--- config.mk ---
export PLATFORM = asap7
export DESIGN_NAME = noc_wormhole_switch
export DESIGN_NICKNAME = d
export VERILOG_FILES = /design/src/rtl/noc_wormhole_switch_pkg.sv /design/src/rtl/noc_wormhole_switch_fifo.sv /design/src/rtl/noc_wormhole_switch.sv
export SDC_FILE = /design/constraint.sdc
export NUM_CORES = 2
export LEC_CHECK = 0
export BUFFER_PORTS_ARGS = -buffer_cell BUFx2_ASAP7_75t_R
export CAP_MARGIN = 20
export CORE_MARGIN = 3
export CORE_UTILIZATION = 60
export CORNER = TC
export DETAILED_ROUTE_END_ITERATION = 10
export MAX_ROUTING_LAYER = M5
export PLACE_DENSITY = 0.82
export RECOVER_POWER = 50
export REMOVE_ABC_BUFFERS = 1
export SLEW_MARGIN = 20
export SYNTH_ARGS = -nofsm -noshare
export SYNTH_HDL_FRONTEND = slang
export SYNTH_SLANG_ARGS = --single-unit
--- constraint.sdc ---
# times in ps, capacitances in fF
create_clock -name clk -period 11100 [get_ports clk]
set_input_delay 1665 -clock clk [delete_from_list [all_inputs] [get_ports clk]]
set_output_delay 1665 -clock clk [all_outputs]
set_load 0.5 [all_outputs]
--- src/rtl/noc_wormhole_switch_pkg.sv ---
// Shared types and helpers for the wormhole flit switch.
// Flit storage layout is {head, tail, data}; the destination sits in the low data bits.
package noc_wormhole_switch_pkg;

   localparam int DEST_LSB = 0;

   typedef enum logic [1:0] {
      ST_IDLE  = 2'd0,
      ST_FWD   = 2'd1,
      ST_DRAIN = 2'd2
   } in_state_e;

   function automatic int wrap_inc(input int v, input int n);
      return (v + 1 >= n) ? 0 : v + 1;
   endfunction

endpackage

--- src/rtl/noc_wormhole_switch_fifo.sv ---
// Per-input flit FIFO, count-based full/empty, async active-high reset.
// Push is ignored when full and pop when empty, so a pop never makes room for a same-cycle push.
module noc_wormhole_switch_fifo #(
   parameter int W     = 66,
   parameter int DEPTH = 4
) (
   input  logic         clk,
   input  logic         rst,
   input  logic         push,
   input  logic [W-1:0] din,
   input  logic         pop,
   output logic [W-1:0] dout,
   output logic         empty,
   output logic         full
);
   localparam int AW = $clog2(DEPTH);

   logic [W-1:0]  mem_q [DEPTH];
   logic [W-1:0]  mem_d [DEPTH];
   logic [AW-1:0] wr_q, wr_d, rd_q, rd_d;
   logic [AW:0]   cnt_q, cnt_d;
   logic          do_push, do_pop;

   assign empty   = (cnt_q == '0);
   assign full    = (cnt_q == (AW+1)'(DEPTH));
   assign do_push = push & ~full;
   assign do_pop  = pop & ~empty;
   assign dout    = mem_q[rd_q];

   always_comb begin
      mem_d = mem_q;
      wr_d  = wr_q;
      rd_d  = rd_q;
      if (do_push) begin
         mem_d[wr_q] = din;
         wr_d        = wr_q + AW'(1);
      end
      if (do_pop) rd_d = rd_q + AW'(1);
      cnt_d = cnt_q + (AW+1)'(do_push) - (AW+1)'(do_pop);
   end

   always_ff @(posedge clk or posedge rst) begin
      if (rst) begin
         for (int k = 0; k < DEPTH; k++) mem_q[k] <= '0;
         wr_q  <= '0;
         rd_q  <= '0;
         cnt_q <= '0;
      end else begin
         mem_q <= mem_d;
         wr_q  <= wr_d;
         rd_q  <= rd_d;
         cnt_q <= cnt_d;
      end
   end

endmodule

--- src/rtl/noc_wormhole_switch.sv ---
// N-port wormhole flit switch: per-input FIFO + FSM, per-output round-robin arbiter with packet lock.
// Output data is a combinational mux of the locked input's FIFO head.
module noc_wormhole_switch
   import noc_wormhole_switch_pkg::*;
#(
   parameter int PORTS  = 3,
   parameter int FLIT_W = 64,
   parameter int DEPTH  = 4,
   parameter int DEST_W = 3
) (
   input  logic                    clk,
   input  logic                    rst,
   input  logic [PORTS-1:0]        in_valid,
   output logic [PORTS-1:0]        in_ready,
   input  logic [PORTS-1:0]        in_head,
   input  logic [PORTS-1:0]        in_tail,
   input  logic [PORTS*FLIT_W-1:0] in_data,
   output logic [PORTS-1:0]        out_valid,
   input  logic [PORTS-1:0]        out_ready,
   output logic [PORTS-1:0]        out_head,
   output logic [PORTS-1:0]        out_tail,
   output logic [PORTS*FLIT_W-1:0] out_data,
   output logic [PORTS-1:0]        drop_pulse
);
   localparam int IW = (PORTS > 1) ? $clog2(PORTS) : 1;
   localparam int EW = FLIT_W + 2;

   logic [PORTS-1:0][EW-1:0]    fifo_dout;
   logic [PORTS-1:0]            fifo_empty, fifo_full, fifo_push, pop;
   in_state_e                   state_q [PORTS];
   in_state_e                   state_d [PORTS];
   logic [PORTS-1:0]            lock_vld_q, lock_vld_d;
   logic [PORTS-1:0][IW-1:0]    lock_own_q, lock_own_d, ptr_q, ptr_d;
   logic [PORTS-1:0][PORTS-1:0] req;  // req[output][input]

   for (genvar g = 0; g < PORTS; g++) begin : g_in
      assign in_ready[g]  = ~rst & ~fifo_full[g];
      assign fifo_push[g] = in_valid[g] & in_ready[g];

      noc_wormhole_switch_fifo #(.W(EW), .DEPTH(DEPTH)) u_fifo (
         .clk   (clk),
         .rst   (rst),
         .push  (fifo_push[g]),
         .din   ({in_head[g], in_tail[g], in_data[g*FLIT_W +: FLIT_W]}),
         .pop   (pop[g]),
         .dout  (fifo_dout[g]),
         .empty (fifo_empty[g]),
         .full  (fifo_full[g])
      );
   end

   always_comb begin
      int   idx;
      logic found;
      idx        = 0;
      found      = 1'b0;
      state_d    = state_q;
      lock_vld_d = lock_vld_q;
      lock_own_d = lock_own_q;
      ptr_d      = ptr_q;
      req        = '0;
      pop        = '0;
      drop_pulse = '0;
      out_valid  = '0;
      out_head   = '0;
      out_tail   = '0;
      out_data   = '0;

      for (int i = 0; i < PORTS; i++) begin
         if (!fifo_empty[i]) begin
            if (state_q[i] == ST_IDLE && fifo_dout[i][EW-1]) begin
               if (32'(fifo_dout[i][DEST_LSB +: DEST_W]) < PORTS) begin
                  for (int o = 0; o < PORTS; o++)
                     if (32'(fifo_dout[i][DEST_LSB +: DEST_W]) == o) req[o][i] = 1'b1;
               end else begin
                  state_d[i] = ST_DRAIN;
               end
            end else if (state_q[i] == ST_DRAIN) begin
               // Draining ignores downstream readiness entirely.
               pop[i] = 1'b1;
               if (fifo_dout[i][EW-2]) begin
                  drop_pulse[i] = 1'b1;
                  state_d[i]    = ST_IDLE;
               end
            end
         end
      end

      for (int o = 0; o < PORTS; o++) begin
         if (lock_vld_q[o]) begin
            out_valid[o] = ~fifo_empty[lock_own_q[o]];
            {out_head[o], out_tail[o], out_data[o*FLIT_W +: FLIT_W]} = fifo_dout[lock_own_q[o]];
            if (out_valid[o] && out_ready[o]) begin
               pop[lock_own_q[o]] = 1'b1;
               if (out_tail[o]) begin
                  lock_vld_d[o]              = 1'b0;
                  state_d[lock_own_q[o]]     = ST_IDLE;
               end
            end
         end else begin
            // Free output: round-robin scan starting at ptr, lock takes effect next cycle.
            idx   = int'(ptr_q[o]);
            found = 1'b0;
            for (int k = 0; k < PORTS; k++) begin
               if (!found && req[o][idx]) begin
                  found         = 1'b1;
                  lock_vld_d[o] = 1'b1;
                  lock_own_d[o] = IW'(idx);
                  ptr_d[o]      = IW'(wrap_inc(idx, PORTS));
                  state_d[idx]  = ST_FWD;
               end
               idx = wrap_inc(idx, PORTS);
            end
         end
      end
   end

   always_ff @(posedge clk or posedge rst) begin
      if (rst) begin
         for (int i = 0; i < PORTS; i++) state_q[i] <= ST_IDLE;
         lock_vld_q <= '0;
         lock_own_q <= '0;
         ptr_q      <= '0;
      end else begin
         state_q    <= state_d;
         lock_vld_q <= lock_vld_d;
         lock_own_q <= lock_own_d;
         ptr_q      <= ptr_d;
      end
   end

endmodule

==> results.toml <==
[finish]
final_util_pct = 67.0
fin_area_um2 = 783
drive_above_1_share_pct = 38.5
nets = 6342
n_antenna_cell = 0
area_delta_synth_final_pct = 10.2

[clock_tree]
numClockSinks = 834
cts.repair_timing.setup_buffer_count = 0
hold_buffers = 0
cts_resized = 0
numCtsBuffers = 46
cts.path.max_buffers = 3
cts-root-buf = "BUFx8"
cts.clk_slew.worst_paths_ps = 18
cts_tree = "built"
clock_latency_ps = 107
htree_levels = 2

[power_and_ir_drop]
fin_total_pwr_uw = 617
powerDensity_nw_per_um2 = 788
p_leak_nw = 543
ir_drop_uv = 310

[routing]
ant_nets = 0
wl_m2_um = 5590
routed.top_layer = "M5"
via_per_inst = 8.22
avgRoutedWirePerCell_um = 3.03
first_pass_iters = 4
vias = 53301
first_iter_violations = 1286
route.m3.wl_um = 9110
wl_m4_um = 3900
wirelength_um = 19700
drc = 0

[placement]
place_area_um2 = 761
hpwlAfterDp_um = 12700
portBuffers = 412
place.gp.congestion = 0.646

[worst_setup_path]
critPathRequiredTime_ps = 9435
crit_buf_inv = 3
arrival_ps = 1998
cp_slowest_cell = "INVx1"
path_class = "in2out"
cp_max_fo = 63
crit_path_end_kind = "output port"
cp_top_family = "buffers and inverters"
worstPathCellList = "BUFx2 -> INVx1 -> AND2x2 -> BUFx2"
worst_setup_path_start_kind = "primary input"
cp_common_cell = "BUFx2"
critical-path-max-stage-delay_ps = 218

[sta]
clock.fmax_mhz = 273
rsz0062_at_grt = "no"
finalClockSkew_ps = 12.1
hold_viol = 0
min_period_ps = 3663
whs_ps = 68.9
worst_pin_slew_ps = 559
fin_crit_sh_pct = 33.0
setup-tns-final_ps = 0
finalMaxSlewViolations = 877
slew-limit-headroom_pct = -74.7
setup_violations = 0

[synthesis]
netlist_top_cells_area = "DFFASRHQNx1 (45%), OA21x2 (12%), NAND2x1 (10%)"
synth_seq_cells = 834
synth_cells = 5204
ys_async_sr_fraction_pct = 100
yosys_warnings = 1
ys.flop_type = "DFFASRHQNx1"
ys_seq_area_share_pct = 44.5
netlist.area_leader.share_pct = 44.5
synth.cell_area_um2 = 710
yosys.area.top_type = "DFFASRHQNx1"
synth.avg_cell_area_um2 = 0.137
ys_types = 39

[grt]
overflow = 0
track_usage_pct = 18.2
first_global_vias = 46377
grt_max_degree = 153
grt_pass1_wl_um = 28400

[floorplan]
ios = 413
die-area_um2 = 1630
dieWidth_um = 40.4
die_y_um = 40.4
rows = 126
initial_core_util_pct = 60.8
core_area_um2 = 1170

[worst_hold_path]
worstHoldPathType = "reg2reg"

[job]
maxCapViolCount = 2

[run_status]
status = "finished with violations"
failed_checks = "capacitance limit, slew limit"
[final timing paths]
kind,start,end,slack [ps],depth (start not counted)
min in group asynchronous,rst,g_in[1].u_fifo.cnt_q[1],1704,2
setup / recovery,rst,in_ready[0],7437,4
hold / removal,g_in[0].u_fifo.mem_q[140],g_in[0].u_fifo.mem_q[140],69,2
hold reg to reg,g_in[0].u_fifo.mem_q[140],g_in[0].u_fifo.mem_q[140],69,2
setup reg to reg,g_in[2].u_fifo.rd_q[0],state_q[0],10257,11
max in group asynchronous,rst,g_in[0].u_fifo.mem_q[18],8707,6
[where the power goes]
group	leakage [nW]	internal [mW]	switching, mW
registers	158	0.156	0.0302
logic	355	0.190	0.172
clock network	30.4	0.0356	0.0322
total	543	0.382	0.235
[kinds of logic (layout without fill, tap and decap cells)]
kind of cell	count (synthesis)	in the layout	synth area share, %
AND/OR/NAND/NOR	1513	1513	18.8
AO/OA/AOI/OAI	2053	2053	29.4
flip-flops	834	834	44.5
buffers and inverters	775	908	6.70
XOR/XNOR	25	25	0.564
adder cells (fa/ha/maj)	3	3	0.0862
other	1	834	0.00616
[synthesized netlist by cell type, drive strengths merged (8+ instances only)]
| cell | number |
|---|---|
| DFFASRHQN | 834 |
| NAND2 | 818 |
| OA21 | 812 |
| AO21 | 675 |
| BUF | 444 |
| OA211 | 403 |
| INV | 331 |
| OR2 | 320 |
| AND2 | 220 |
| OAI21 | 129 |
| NOR2 | 76 |
| OR3 | 32 |
| XNOR2 | 20 |
| AND3 | 19 |
| AND4 | 13 |
| AO32 | 8 |
[worst reg2reg max path, stage delays in order, from the launching register on]
cell         delay, ps
DFFASRHQNx1         78
BUFx2              177
BUFx2              166
BUFx2              144
NAND2x1             20
OA211x2             48
NOR3x1              24
AND4x1              53
AO21x1              34
OA21x2              30
AO32x1              29
AO222x2             26
[routing by layer]
layer  vias up  global-route usage [%]
M1       18511                       -
M5           0                    4.53
M2       29227                    29.6
M7           -                       -
M6           0                       -
M4         633                    7.69
M3        4930                    27.1
[cells in the final DEF, fill, tap and decap left out, types with 13 or more instances in the layout]
cell type / instances
AND3x1: 19
OR3x1: 32
DFFASRHQNx1: 834
OAI21x1: 129
AO21x1: 674
AND4x1: 13
OA211x2: 403
NOR2x1: 76
OR2x2: 320
XNOR2x2: 20
BUFx3: 35
INVx1: 317
BUFx16f: 45
TIEHIx1: 834
NAND2x1: 818
AND2x2: 220
OA21x2: 812
BUFx2: 442
[per-stage QoR]
| stage | setup slack [ps] | std cells |
|---|---|---|
| 6_report | 7437 | 6486 |
| 5_1_grt | 7410 | 6486 |
| 4_1_cts | 7610 | 6474 |
| 3_5_place_dp | 7610 | 6389 |
| 3_3_place_gp | 7610 | 6389 |
| 2_1_floorplan | 5010 | 5593 |
[layout make-up]
| cell class | count | area [um^2] |
|---|---|---|
| Clock inverter | 14 | 1.34 |
| Inverter | 331 | 14.8 |
| Fill cell | 6074 | 386 |
| Tap cell | 316 | 9.21 |
| Tie cell | 834 | 36.5 |
| Clock buffer | 71 | 18.6 |
| Sequential cell | 834 | 316 |
| Timing Repair Buffer | 492 | 39.6 |
| Multi-Input combinational cell | 3594 | 347 |
[state kept, by name, indices dropped and copies added (netlist names)]
| name | flops |
|---|---|
| g_in.u_fifo.cnt_q | 9 |
| g_in.u_fifo.mem_q | 792 |
| g_in.u_fifo.rd_q | 6 |
| g_in.u_fifo.wr_q | 6 |
| lock_own_q | 6 |
| lock_vld_q | 3 |
| ptr_q | 6 |
| state_q | 6 |
No activity file was read; power rests on OpenSTA's default activity.
